$ cat config.mk
export PLATFORM = ihp-sg13g2
export DESIGN_NAME = mul_div_unit
export DESIGN_NICKNAME = d
export VERILOG_FILES = /design/src/rtl/mul_div_unit.sv
export SDC_FILE = /design/constraint.sdc
export NUM_CORES = 1
export LEC_CHECK = 0
export CAP_MARGIN = 20
export CORE_MARGIN = 24
export CORE_UTILIZATION = 37
export DETAILED_ROUTE_END_ITERATION = 10
export DONT_BUFFER_PORTS = 1
export HOLD_SLACK_MARGIN = 0.05
export SLEW_MARGIN = 20
export SYNTH_ARGS = -nofsm -noshare
export SYNTH_HDL_FRONTEND = slang
export SYNTH_SLANG_ARGS = --single-unit
$ cat constraint.sdc
create_clock -name CLK -period 6.7 [get_ports CLK]
set_input_delay 0.335 -clock CLK [delete_from_list [all_inputs] [get_ports CLK]]
set_output_delay 0.335 -clock CLK [all_outputs]
set_load 0.02 [all_outputs]
$ cat src/rtl/mul_div_unit.sv
// mul_div_unit
// Iterative multiply/divide unit for the execute stage. It runs MULTU, MULT,
// DIVU and DIV over WIDTH cycles and keeps the results in the HI/LO registers.
// The pipeline controller can also load HI/LO directly (MTHI/MTLO).
//
// Ports:
//   CLK   - system clock; all state changes on its rising edge
//   RST_n - synchronous active-low reset
//   Start - launch an operation; ignored while Busy
//   Op    - 00 MULTU, 01 MULT, 10 DIVU, 11 DIV
//   A     - rs operand (multiplicand / dividend), also MTHI/MTLO data
//   B     - rt operand (multiplier / divisor)
//   HIWr  - MTHI: HI <= A (only in IDLE without Start)
//   LOWr  - MTLO: LO <= A (only in IDLE without Start)
//   Busy  - operation in progress
//   Done  - one-cycle pulse once HI/LO hold a new result
//   HI    - product upper half / remainder
//   LO    - product lower half / quotient
module mul_div_unit #(
    parameter int WIDTH = 32,
    parameter int CNT_W = 6
) (
    input  logic             CLK,
    input  logic             RST_n,
    input  logic             Start,
    input  logic [1:0]       Op,
    input  logic [WIDTH-1:0] A,
    input  logic [WIDTH-1:0] B,
    input  logic             HIWr,
    input  logic             LOWr,
    output logic             Busy,
    output logic             Done,
    output logic [WIDTH-1:0] HI,
    output logic [WIDTH-1:0] LO
);

    typedef enum logic [1:0] {IDLE, CALC, FIX} state_t;

    state_t               state;
    state_t               next_state;
    logic [CNT_W-1:0]     counter;
    logic                 is_div;
    logic                 neg_a;
    logic                 neg_b;
    logic [WIDTH-1:0]     mag_a;
    logic [WIDTH-1:0]     mag_b;
    logic [2*WIDTH-1:0]   acc;

    logic                 launch_signed;
    logic                 launch_neg_a;
    logic                 launch_neg_b;
    logic [WIDTH:0]       mul_sum;
    logic [2*WIDTH-1:0]   mul_next;
    logic [WIDTH:0]       div_trial;
    logic [WIDTH:0]       div_diff;
    logic [2*WIDTH-1:0]   div_next;
    logic [2*WIDTH-1:0]   prod_fixed;
    logic [WIDTH-1:0]     quo_fixed;
    logic [WIDTH-1:0]     rem_fixed;
    logic [WIDTH-1:0]     a_orig;

    // State register
    always_ff @(posedge CLK) begin
        if (!RST_n) begin
            state <= IDLE;
        end else begin
            state <= next_state;
        end
    end

    // Next-state logic: CALC runs exactly WIDTH edges, FIX takes one edge
    always_comb begin
        next_state = state;
        case (state)
            IDLE:    if (Start) next_state = CALC;
            CALC:    if (counter == CNT_W'(WIDTH - 1)) next_state = FIX;
            FIX:     next_state = IDLE;
            default: next_state = IDLE;
        endcase
    end

    // Output logic
    always_comb begin
        Busy = (state != IDLE);
    end

    // Operand sign handling at launch; unsigned ops never see a negative operand
    always_comb begin
        launch_signed = Op[0];
        launch_neg_a  = launch_signed & A[WIDTH-1];
        launch_neg_b  = launch_signed & B[WIDTH-1];
    end

    // One shift-add multiply step: acc = {partial product, remaining multiplier bits}
    always_comb begin
        mul_sum  = {1'b0, acc[2*WIDTH-1:WIDTH]} + (acc[0] ? {1'b0, mag_a} : '0);
        mul_next = {mul_sum, acc[WIDTH-1:1]};
    end

    // One restoring divide step: acc = {remainder, dividend bits / quotient bits}.
    // The borrow bit of the trial subtraction tells whether the divisor fits.
    always_comb begin
        div_trial = acc[2*WIDTH-1:WIDTH-1];
        div_diff  = div_trial - {1'b0, mag_b};
        if (!div_diff[WIDTH]) begin
            div_next = {div_diff[WIDTH-1:0], acc[WIDTH-2:0], 1'b1};
        end else begin
            div_next = {div_trial[WIDTH-1:0], acc[WIDTH-2:0], 1'b0};
        end
    end

    // Sign fix-up of the magnitude results; a_orig rebuilds the untouched
    // dividend for the divide-by-zero result
    always_comb begin
        prod_fixed = (neg_a ^ neg_b) ? -acc : acc;
        quo_fixed  = (neg_a ^ neg_b) ? -acc[WIDTH-1:0] : acc[WIDTH-1:0];
        rem_fixed  = neg_a ? -acc[2*WIDTH-1:WIDTH] : acc[2*WIDTH-1:WIDTH];
        a_orig     = neg_a ? -mag_a : mag_a;
    end

    // Datapath: launch, iterate, write HI/LO; MTHI/MTLO only when idle and not starting
    always_ff @(posedge CLK) begin
        if (!RST_n) begin
            counter <= '0;
            is_div  <= 1'b0;
            neg_a   <= 1'b0;
            neg_b   <= 1'b0;
            mag_a   <= '0;
            mag_b   <= '0;
            acc     <= '0;
            HI      <= '0;
            LO      <= '0;
            Done    <= 1'b0;
        end else begin
            Done <= 1'b0;
            case (state)
                IDLE: begin
                    if (Start) begin
                        counter <= '0;
                        is_div  <= Op[1];
                        neg_a   <= launch_neg_a;
                        neg_b   <= launch_neg_b;
                        mag_a   <= launch_neg_a ? -A : A;
                        mag_b   <= launch_neg_b ? -B : B;
                        if (Op[1]) begin
                            acc <= {{WIDTH{1'b0}}, (launch_neg_a ? -A : A)};
                        end else begin
                            acc <= {{WIDTH{1'b0}}, (launch_neg_b ? -B : B)};
                        end
                    end else begin
                        if (HIWr) HI <= A;
                        if (LOWr) LO <= A;
                    end
                end
                CALC: begin
                    counter <= counter + 1'b1;
                    acc     <= is_div ? div_next : mul_next;
                end
                FIX: begin
                    Done <= 1'b1;
                    if (!is_div) begin
                        HI <= prod_fixed[2*WIDTH-1:WIDTH];
                        LO <= prod_fixed[WIDTH-1:0];
                    end else if (mag_b == '0) begin
                        HI <= a_orig;
                        LO <= '1;
                    end else begin
                        HI <= rem_fixed;
                        LO <= quo_fixed;
                    end
                end
                default: ;
            endcase
        end
    end

endmodule

==> impl_metrics.csv, run 1 <==
group,metric,value,unit
run_status,status,"complete, no violations",
cells_and_area,final_net_count,2951,
clocking,holdBufCountCts,0,
clocking,cts_made_buffers,31,
timing,finalSetupTns,0,ns
worst_setup_path,cp_data_arrival_time,3.88,ns
worst_setup_path,reg2reg_setup_slack,2.94,ns
clocking,cts.sinks,204,
grt,grt_util_all_layers,9.14,%
timing,finalHoldViolCount,0,
logic_synthesis,synthTopCellsByCount,"379 x o21ai_1, 341 x buf_1, 300 x nand2_1",
die,core_area,92500,um2
logic_synthesis,synth_seq_cells,204,
logic_synthesis,ys.flop_type,"dfrbpq_1",
worst_setup_path,cp_slowest_cell,"a221oi_1",
logic_synthesis,synth_top_area_share,28.8,%
worst_setup_path,cp_data_required_time,6.83,ns
timing,drv_slew,0,
logic_synthesis,synth_cell_types,35,
cells_and_area,area_growth,4.85,%
route,drt_first_pass_iters,4,
worst_setup_path,endpoint_kind,"register",
route,viasPerCell,6.60,
place,port_buffers,0,
die,die_y,354,um
worst_setup_path,worst_setup_path_start_kind,"register",
power,peakVddDrop,2600,uV
route,ant_nets,0,
clocking,tritoncts,"built",
route,via_count,19024,
die,start_util,37.5,%
worst_setup_path,cpPeakStageDelay,0.39,ns
min_path,hold_class,"input port to register",
timing,drv_fanout,0,
cells_and_area,n_fill_cell,6040,
die,ios,137,
worst_setup_path,crit_family,"compound AO/OA/AOI/OAI gates",
place,globalplace.congestion,0.547,
power,p_leak,3620,nW
logic_synthesis,yosysMostFrequentCell,"o21ai_1",
cells_and_area,final_core_util,39.3,%
route,drtIter0Drc,1195,
die,dieArea,125000,um2
logic_synthesis,netlist_area,34700,um2
logic_synthesis,yosysTopAreaCell,"dfrbpq_1",
cells_and_area,final_cells,2881,
worst_setup_path,criticalPathCategory,"register to register",
logic_synthesis,yosysWarnings,1,
route,avgRoutedWirePerCell,31.4,um
grt,grt_pass1_vias,18599,
logic_synthesis,syn_inst,2793,
clocking,htree_num_levels,2,
logic_synthesis,synthesis.area_per_instance,12.4,um2
timing,relSlewSlack,74.6,%
power,power.density,97.1,nW/um2
cells_and_area,drive_above_1_share,1.74,%
timing,fin_crit_sh,56.1,%
route,wirelength,90600,um
clocking,clockRootBuffer,"buf_16",
grt,overflow,0,
timing,max_freq,266,MHz
timing,fin_crit,3.76,ns
worst_setup_path,crit_path_frequent_cell,"buf_1",
clocking,path_clk_slew,0.03,ns
die,n_tap_cell,0,
grt,antenna_found_initial,0,
timing,worst-slew-pin-transition,0.637,ns
timing,worst_clock_skew,0.0100,ns
clocking,cts_setup_buffers,0,
cells_and_area,multi_input_area,21100,um2
clocking,insertion_delay,0.27,ns
logic_synthesis,synth_seq_area_share,28.8,%
grt,grt_max_degree,45,
timing,setup_viol,0,
die,fp.dieW,354,um
cells_and_area,seq_area,9990,um2
place,dpl.cell_count,2847,
cells_and_area,diodes,0,
worst_setup_path,crit_buf_inv,4,
place,dp_hpwl,74500,um
logic_synthesis,synth.area.top_cells,"dfrbpq_1 29%, o21ai_1 9.9%, xnor2_1 8.8%",
grt,grt_pass1_wl,135000,um
clocking,clock_path_buffers,3,
worst_setup_path,crit_chain,"nor2b_1 -> a21oi_1 -> o21ai_1 -> a21o_1 -> a21oi_2 -> or3_1 -> a221oi_1 -> or4_1 -> nand3_1 -> or4_1 -> a21oi_1 -> buf_1 -> buf_1 -> buf_1 -> buf_1 -> o21ai_1 -> o21ai_1 -> a221oi_1",
worst_setup_path,crit_fanout,8,
route,drc,0,
clocking,cts-resized-gates,0,
run,drv_cap,0,
die,core.rowCount,80,
timing,rsz0062_at_grt,"false",
-- kinds of logic (layout without fill, tap and decap cells) --
family	after synthesis	count (layout)	synth area share, %
AO/OA/AOI/OAI	785	785	22.1
multiplexers	41	41	2.14
AND/OR/NAND/NOR	976	976	24.3
buffers and inverters	495	380	10.5
XOR/XNOR	291	291	12.2
other	1	204	0.0209
flip-flops	204	204	28.8
-- worst reg2reg max path: cells and delay by family, from the launching register on --
| family | cells | stage delay, ns |
|---|---|---|
| buf+inv | 4 | 0.76 |
| flops | 1 | 0.31 |
| simple gates | 5 | 0.93 |
| compound gates | 9 | 1.64 |
-- layout make-up --
type                    instances  share of cell area, %
multi-input cells            2093                   57.9
clock buffers                  33                   4.12
repair buffers                249                   4.97
tie cells                     204                   4.07
inverters                      97                   1.45
flip-flops and latches        204                   27.5
clock inverters                 1                 0.0299
-- placed cells by master, fill, tap and decap left out, drive strengths merged, types with 23 or more instances in the layout --
cell / count
xor2: 80
dfrbpq: 204
inv: 98
buf: 282
nor2b: 51
a221oi: 41
or2: 34
nand2: 300
tiehi: 204
a21oi: 223
xnor2: 211
a21o: 31
a22oi: 111
mux2: 41
and2: 23
nor2: 230
nor3: 97
o21ai: 379
nor4: 38
nand3: 53
nand2b: 63
-- per-layer routing --
layer	global-route usage (%)	wire, um
Metal2	20.5	41400
Metal3	16.3	44700
Metal4	0.204	4480
Metal5	0	0
-- power by group --
| part | switching, mW | internal, mW |
|---|---|---|
| Sequential | 0.0878 | 1.74 |
| Combinational | 0.360 | 0.221 |
| Clock | 0.398 | 0.718 |
| Total | 0.847 | 2.68 |
-- registers in the layout, indices dropped and copies added, names as in the netlist --
| signal | cells |
|---|---|
| neg_b | 1 |
| counter | 6 |
| LO | 32 |
| acc | 64 |
| mag_b | 32 |
| HI | 32 |
| is_div | 1 |
| state | 2 |
| neg_a | 1 |
| mag_a | 32 |
| Done | 1 |
-- stage by stage --
step | power [mW] | cell area [um2] | setup WS (ns) | hold slack [ns]
after global routing | 3.64 | 36400 | 2.56 | 0.147
after floorplan | 2.28 | 36200 | 4.04 | 0.257
final | 3.53 | 36400 | 2.94 | 0.171
after CTS | 3.51 | 36400 | 2.96 | 0.141
after global placement | 2.41 | 34900 | 3.02 | 0.276
after detailed placement | 2.41 | 34900 | 2.99 | 0.279
-- worst paths after layout --
kind	endpoint	startpoint	depth (start not counted)
min	acc[30]	RST_n	2
min reg2reg	mag_a[6]	mag_a[6]	2
max	acc[0]	acc[31]	18
max reg2reg	acc[0]	acc[31]	18
(Power assumes the default switching activity.)
==> run 2: changes to the inputs <==
clock period = 3.3 ns   (was 6.7 ns; I/O delays follow)
==> run 2 against run 1 <==
Clock skew is 0.0011 ns higher. Setup slack lost 2.8 ns. Flip-flop and latch count stayed put. Hold slack lost 0.074 ns. Critical path type is now input port to register. Critical endpoint is now acc[31].
==> impl_metrics.csv, run 2 (synthesis results as in run 1) <==
group,metric,value,unit
run_status,status,"complete, no violations",
place,dpl.cell_count,2886,
route,viasPerCell,6.59,
run,drv_cap,0,
cells_and_area,area_growth,7.85,%
die,core_area,92500,um2
die,ios,137,
worst_setup_path,cpPeakStageDelay,0.35,ns
cells_and_area,final_core_util,40.5,%
cells_and_area,n_fill_cell,5917,
min_path,hold_class,"input port to register",
power,pwr-share-clk,31.3,%
route,drt_first_pass_iters,5,
clocking,htree_num_levels,2,
cells_and_area,final_common_cell,"o21ai_1",
power,peakVddDrop,4820,uV
worst_setup_path,crit_chain,"nor4_2 -> nand4_1 -> nor4_2 -> nand3b_1 -> nor4_2 -> nand4_1 -> or4_1 -> or3_1 -> or2_1 -> nor3_2 -> nor2b_2 -> o21ai_1 -> a221oi_1 -> a21o_1",
clocking,insertion_delay,0.27,ns
clocking,path_clk_slew,0.03,ns
timing,worst-slew-pin-transition,0.595,ns
worst_setup_path,r2r_start,"acc[1]",
worst_setup_path,r2r_end,"HI[11]",
timing,finalHoldViolCount,0,
route,avgRoutedWirePerCell,31.8,um
worst_setup_path,reg2reg_setup_slack,0.26,ns
die,core.rowCount,80,
grt,grt_util_all_layers,9.54,%
timing,fin_crit_sh,95.2,%
clocking,clock_path_buffers,3,
die,n_tap_cell,0,
worst_setup_path,cp_data_arrival_time,3.25,ns
worst_setup_path,endpoint_kind,"register",
route,drtIter0Drc,1413,
power,p_comb_share,17.5,%
timing,worst_clock_skew,0.0111,ns
route,dr_wl_metal3,45700,um
worst_setup_path,crit_start,"B[0]",
min_path,worstHoldStart,"A[11]",
clocking,clockRootBuffer,"buf_16",
power,internal-power,5.48,mW
power,p_switching,1.75,mW
place,port_buffers,0,
timing,setup_viol,0,
power,p_leak,3590,nW
clocking,cts.sinks,204,
timing,finalSetupTns,0,ns
clocking,cts_made_buffers,31,
route,wirelength,94300,um
power,switching_share,24.2,%
power,power.total,7.24,mW
timing,drv_slew,0,
grt,overflow,0,
route,drt-metal2-wl,43400,um
timing,setup_ws,0.158,ns
timing,rsz0062_at_grt,"false",
place,globalplace.congestion,0.548,
route,ant_nets,0,
cells_and_area,largest_reg_flops,64,
power,power.density,193,nW/um2
cells_and_area,diodes,0,
grt,antenna_found_initial,1,
timing,drv_fanout,0,
cells_and_area,design_area,37400,um2
place,placed_cell_area,35200,um2
timing,relSlewSlack,76.3,%
worst_setup_path,r2r_cells,15,
route,dr_wl_metal4,5080,um
worst_setup_path,worst_setup_path_start_kind,"input port",
grt,grt_max_degree,45,
timing,fin_hold_ws,0.0978,ns
cells_and_area,final_cells,2964,
route,drc,0,
worst_setup_path,cp_slowest_cell,"nor4_2",
cells_and_area,layout_common_cells,"379 x o21ai_1, 300 x nand2_1, 281 x buf_1",
worst_setup_path,criticalPathCategory,"input port to register",
power,seqPwrFrac,51.2,%
worst_setup_path,crit_fanout,6,
die,dieArea,125000,um2
grt,grt_pass1_wl,140000,um
worst_setup_path,crit_path_frequent_cell,"nor4_2",
timing,fin_crit,3.14,ns
route,via_count,19526,
cells_and_area,drive_above_1_share,2.16,%
die,die_y,354,um
worst_setup_path,cp_data_required_time,3.41,ns
place,pre_cts_ws,-0.0658,ns
die,fp.dieW,354,um
die,start_util,37.5,%
place,dp_hpwl,76900,um
clocking,tritoncts,"built",
cells_and_area,final_net_count,3034,
grt,grt_pass1_vias,18775,
cells_and_area,regMostFlops,"acc",
worst_setup_path,endpoint,"acc[31]",
route,topRoutingLayerUsed,"Metal5",
timing,max_freq,318,MHz
==> run 2: cell types whose count changed in the layout (fill, tap and decap cells not counted), sizes merged <==
| cell | previous run | this run |
|---|---|---|
| buf | 282 | 326 |
| dlygate4sd3 | 0 | 39 |
==> run 2: layer usage <==
metal,vias up,track usage [%]
Metal2,9132,21.7
Metal1,9680,-
Metal3,705,16.7
Metal5,-,0
Metal4,9,0.247
==> run 2: final cells by class <==
| class | instances | area [um2] | share of cell area, % |
|---|---|---|---|
| Timing Repair Buffer | 332 | 2830 | 7.55 |
| Tie cell | 204 | 1480 | 3.96 |
| Clock buffer | 33 | 1500 | 4.00 |
| Inverter | 97 | 528 | 1.41 |
| Sequential cell | 204 | 9990 | 26.7 |
| Multi-Input combinational cell | 2093 | 21100 | 56.3 |
| Clock inverter | 1 | 10.9 | 0.0291 |
==> run 2: worst min path at each step <==
stage | endpoint | cells after the start | slack, ns
2_1_floorplan | state[1] | 1 | 0.26
3_5_place_dp | state[1] | 1 | 0.28
4_1_cts | HI[19] | 2 | 0.05
3_3_place_gp | state[1] | 1 | 0.28
6_report | mag_a[11] | 2 | 0.1
5_1_grt | HI[19] | 2 | 0.06
==> run 2: worst max-delay path, delay by kind of cell <==
kind / cells / cell delay, ns
simple gates: 11 / 2.49
compound gates: 3 / 0.60
==> run 2: power groups by stage <==
stage / registers (mW) / clock network, mW / logic [mW]
4_1_cts: 3.70 / 2.26 / 1.24
5_1_grt: 3.72 / 2.35 / 1.40
3_3_place_gp: 3.73 / 0 / 1.19
3_5_place_dp: 3.73 / 0 / 1.20
2_1_floorplan: 3.60 / 0 / 1.04
6_report: 3.70 / 2.27 / 1.27
==> run 2: what timing repair did <==
| item | in CTS | in global routing |
|---|---|---|
| hold endpoints to repair | 63 | 0 |
| setup endpoints to repair | 0 | 7 |
| gates resized for setup | 0 | 2 |
| setup buffers | 0 | 2 |
| hold buffers | 39 | 0 |
==> run 3: changes to the inputs <==
--- a/config.mk
+++ b/config.mk
@@ -9,3 +9,3 @@
 export CORE_MARGIN = 24
-export CORE_UTILIZATION = 37
+export CORE_UTILIZATION = 35
 export DETAILED_ROUTE_END_ITERATION = 10
@@ -13,3 +13,3 @@
 export HOLD_SLACK_MARGIN = 0.05
-export SLEW_MARGIN = 20
+export SLEW_MARGIN = 10
 export SYNTH_ARGS = -nofsm -noshare
==> constraint.sdc (replaced) <==
create_clock -name CLK -period 3.3 [get_ports CLK]
set_input_delay 0.33 -clock CLK [delete_from_list [all_inputs] [get_ports CLK]]
set_output_delay 0.33 -clock CLK [all_outputs]
set_load 0.02 [all_outputs]
==> run 3 against run 2 <==
Clock power is essentially flat. First-iteration DRC count fell by 3.3%. Count of clock-buffer cells in the layout is the same. Utilization decreased by 2.8 points. Hold slack improved by 0.064 ns. Routed wire length grew 0.30%. Via count increased by 0.49%. Total power fell by 0.19%. Flip-flop and latch count is the same. Register-to-register slack about the same. Non-clock buffer count decreased by 40. Global-route usage decreased by 0.45 points. Critical endpoint is now HI[14]. Highest routed layer unchanged.
==> impl_metrics.csv, run 3 (synthesis results as in run 1) <==
group,metric,value,unit
route,avgRoutedWirePerCell,32.4,um
worst_setup_path,cp_data_arrival_time,3.18,ns
route,dr_wl_metal3,43800,um
place,port_buffers,0,
worst_setup_path,r2r_start,"acc[1]",
die,ios,137,
grt,grt_pass1_vias,18637,
place,dp_hpwl,78100,um
die,core_area,97500,um2
grt,grt_max_degree,45,
worst_setup_path,crit_fanout,8,
power,p_leak,3900,nW
clocking,cts-resized-gates,0,
route,via_count,19621,
timing,worst_clock_skew,0.0133,ns
worst_setup_path,r2r_cells,17,
timing,fin_crit_sh,92.5,%
route,drt-metal2-wl,44400,um
route,drt_first_pass_iters,5,
timing,finalHoldViolCount,0,
worst_setup_path,reg2reg_setup_slack,0.25,ns
cells_and_area,largest_reg_flops,64,
timing,worst-slew-pin-transition,0.725,ns
cells_and_area,regMostFlops,"acc",
die,fp.dieW,363,um
min_path,holdPathStages,2,
grt,overflow,0,
timing,setup_viol,0,
cells_and_area,n_fill_cell,6441,
power,peakVddDrop,3040,uV
worst_setup_path,criticalPathCategory,"register to register",
timing,max_freq,328,MHz
worst_setup_path,cp_data_required_time,3.42,ns
clocking,tritoncts,"built",
worst_setup_path,r2r_end,"HI[14]",
clocking,cts_made_buffers,31,
clocking,path_clk_slew,0.03,ns
clocking,clockRootBuffer,"buf_16",
grt,grt_util_all_layers,9.09,%
route,viasPerCell,6.71,
clocking,insertion_delay,0.27,ns
cells_and_area,drive_above_1_share,2.05,%
clocking,cts.sinks,204,
timing,drv_slew,0,
timing,setup_ws,0.248,ns
timing,fin_crit,3.05,ns
timing,relSlewSlack,71.1,%
route,dr_wl_metal4,6300,um
die,start_util,35.6,%
route,wirelength,94600,um
run_status,status,"complete, no violations",
route,ant_nets,0,
place,pre_cts_ws,0.148,ns
cells_and_area,layout_common_cells,"379 x o21ai_1, 300 x nand2_1, 282 x buf_1",
min_path,worstHoldStart,"RST_n",
timing,rsz0062_at_grt,"false",
die,core.rowCount,82,
min_path,hold_class,"input port to register",
clocking,cts_setup_buffers,0,
timing,finalSetupTns,0,ns
die,die_y,363,um
cells_and_area,final_net_count,2994,
die,n_tap_cell,0,
route,drc,0,
worst_setup_path,worst_setup_path_start_kind,"register",
cells_and_area,area_growth,5.88,%
run,drv_cap,0,
min_path,hold_path_end,"acc[30]",
clocking,holdBufCountCts,0,
cells_and_area,diodes,0,
cells_and_area,final_common_cell,"o21ai_1",
die,dieArea,132000,um2
grt,antenna_found_initial,0,
power,power.density,197,nW/um2
clocking,htree_num_levels,2,
route,drtIter0Drc,1366,
place,globalplace.congestion,0.518,
route,topRoutingLayerUsed,"Metal5",
worst_setup_path,endpoint_kind,"register",
grt,grt_pass1_wl,139000,um
clocking,clock_path_buffers,3,
timing,drv_fanout,0,
==> run 3: worst max-delay path, cell delays in order, from the launching register on <==
cell	delay [ns]
dfrbpq_1	0.23
or4_1	0.26
nor4_2	0.18
and4_1	0.24
nand4_1	0.22
nor4_2	0.26
and4_1	0.29
nand3b_1	0.11
buf_4	0.10
nor4_1	0.13
buf_2	0.17
buf_2	0.16
a21oi_1	0.10
xnor2_1	0.10
nor2_1	0.05
a21oi_1	0.13
nand2_1	0.08
a21oi_1	0.09
==> run 3: area by class of cell <==
cell class	instances	area, um2	share of cell area (%)
clock buffers	33	1500	4.08
inverters	97	528	1.44
multi-input cells	2093	21100	57.3
tie cells	204	1480	4.03
clock inverters	1	10.9	0.0296
flip-flops and latches	204	9990	27.2
repair buffers	292	2160	5.89
==> run 3: how the worst max path moves through the flow <==
| stage | from | endpoint | depth (start not counted) |
|---|---|---|---|
| 3_5_place_dp | B[0] | acc[31] | 15 |
| 2_1_floorplan | B[1] | acc[31] | 19 |
| 6_report | acc[1] | HI[14] | 17 |
| 5_1_grt | acc[1] | HI[8] | 17 |
| 4_1_cts | mag_b[0] | acc[0] | 16 |
| 3_3_place_gp | B[0] | acc[31] | 15 |
==> run 3: where the power goes <==
part / internal [mW] / switching (mW)
registers: 3.54 / 0.172
clock network: 1.46 / 0.835
logic: 0.464 / 0.755
total: 5.46 / 1.76
==> run 3: per-stage QoR <==
step	hold WS [ns]	power [mW]	utilization [%]	std cells	cell area, um2
floorplan	0.257	4.64	-	2996	36200
global placement	0.269	4.92	36.1	2885	35200
detailed placement	0.279	4.92	36.1	2885	35200
CTS	0.127	7.19	37.6	2919	36700
global route	0.142	7.45	37.7	2924	36700
finish	0.162	7.22	37.7	2924	36700
==> run 3: layer usage <==
metal | up-vias | track usage (%)
Metal4 | 7 | 0.408
Metal5 | - | 0
Metal2 | 9239 | 21.5
Metal1 | 9606 | -
Metal3 | 769 | 15.1
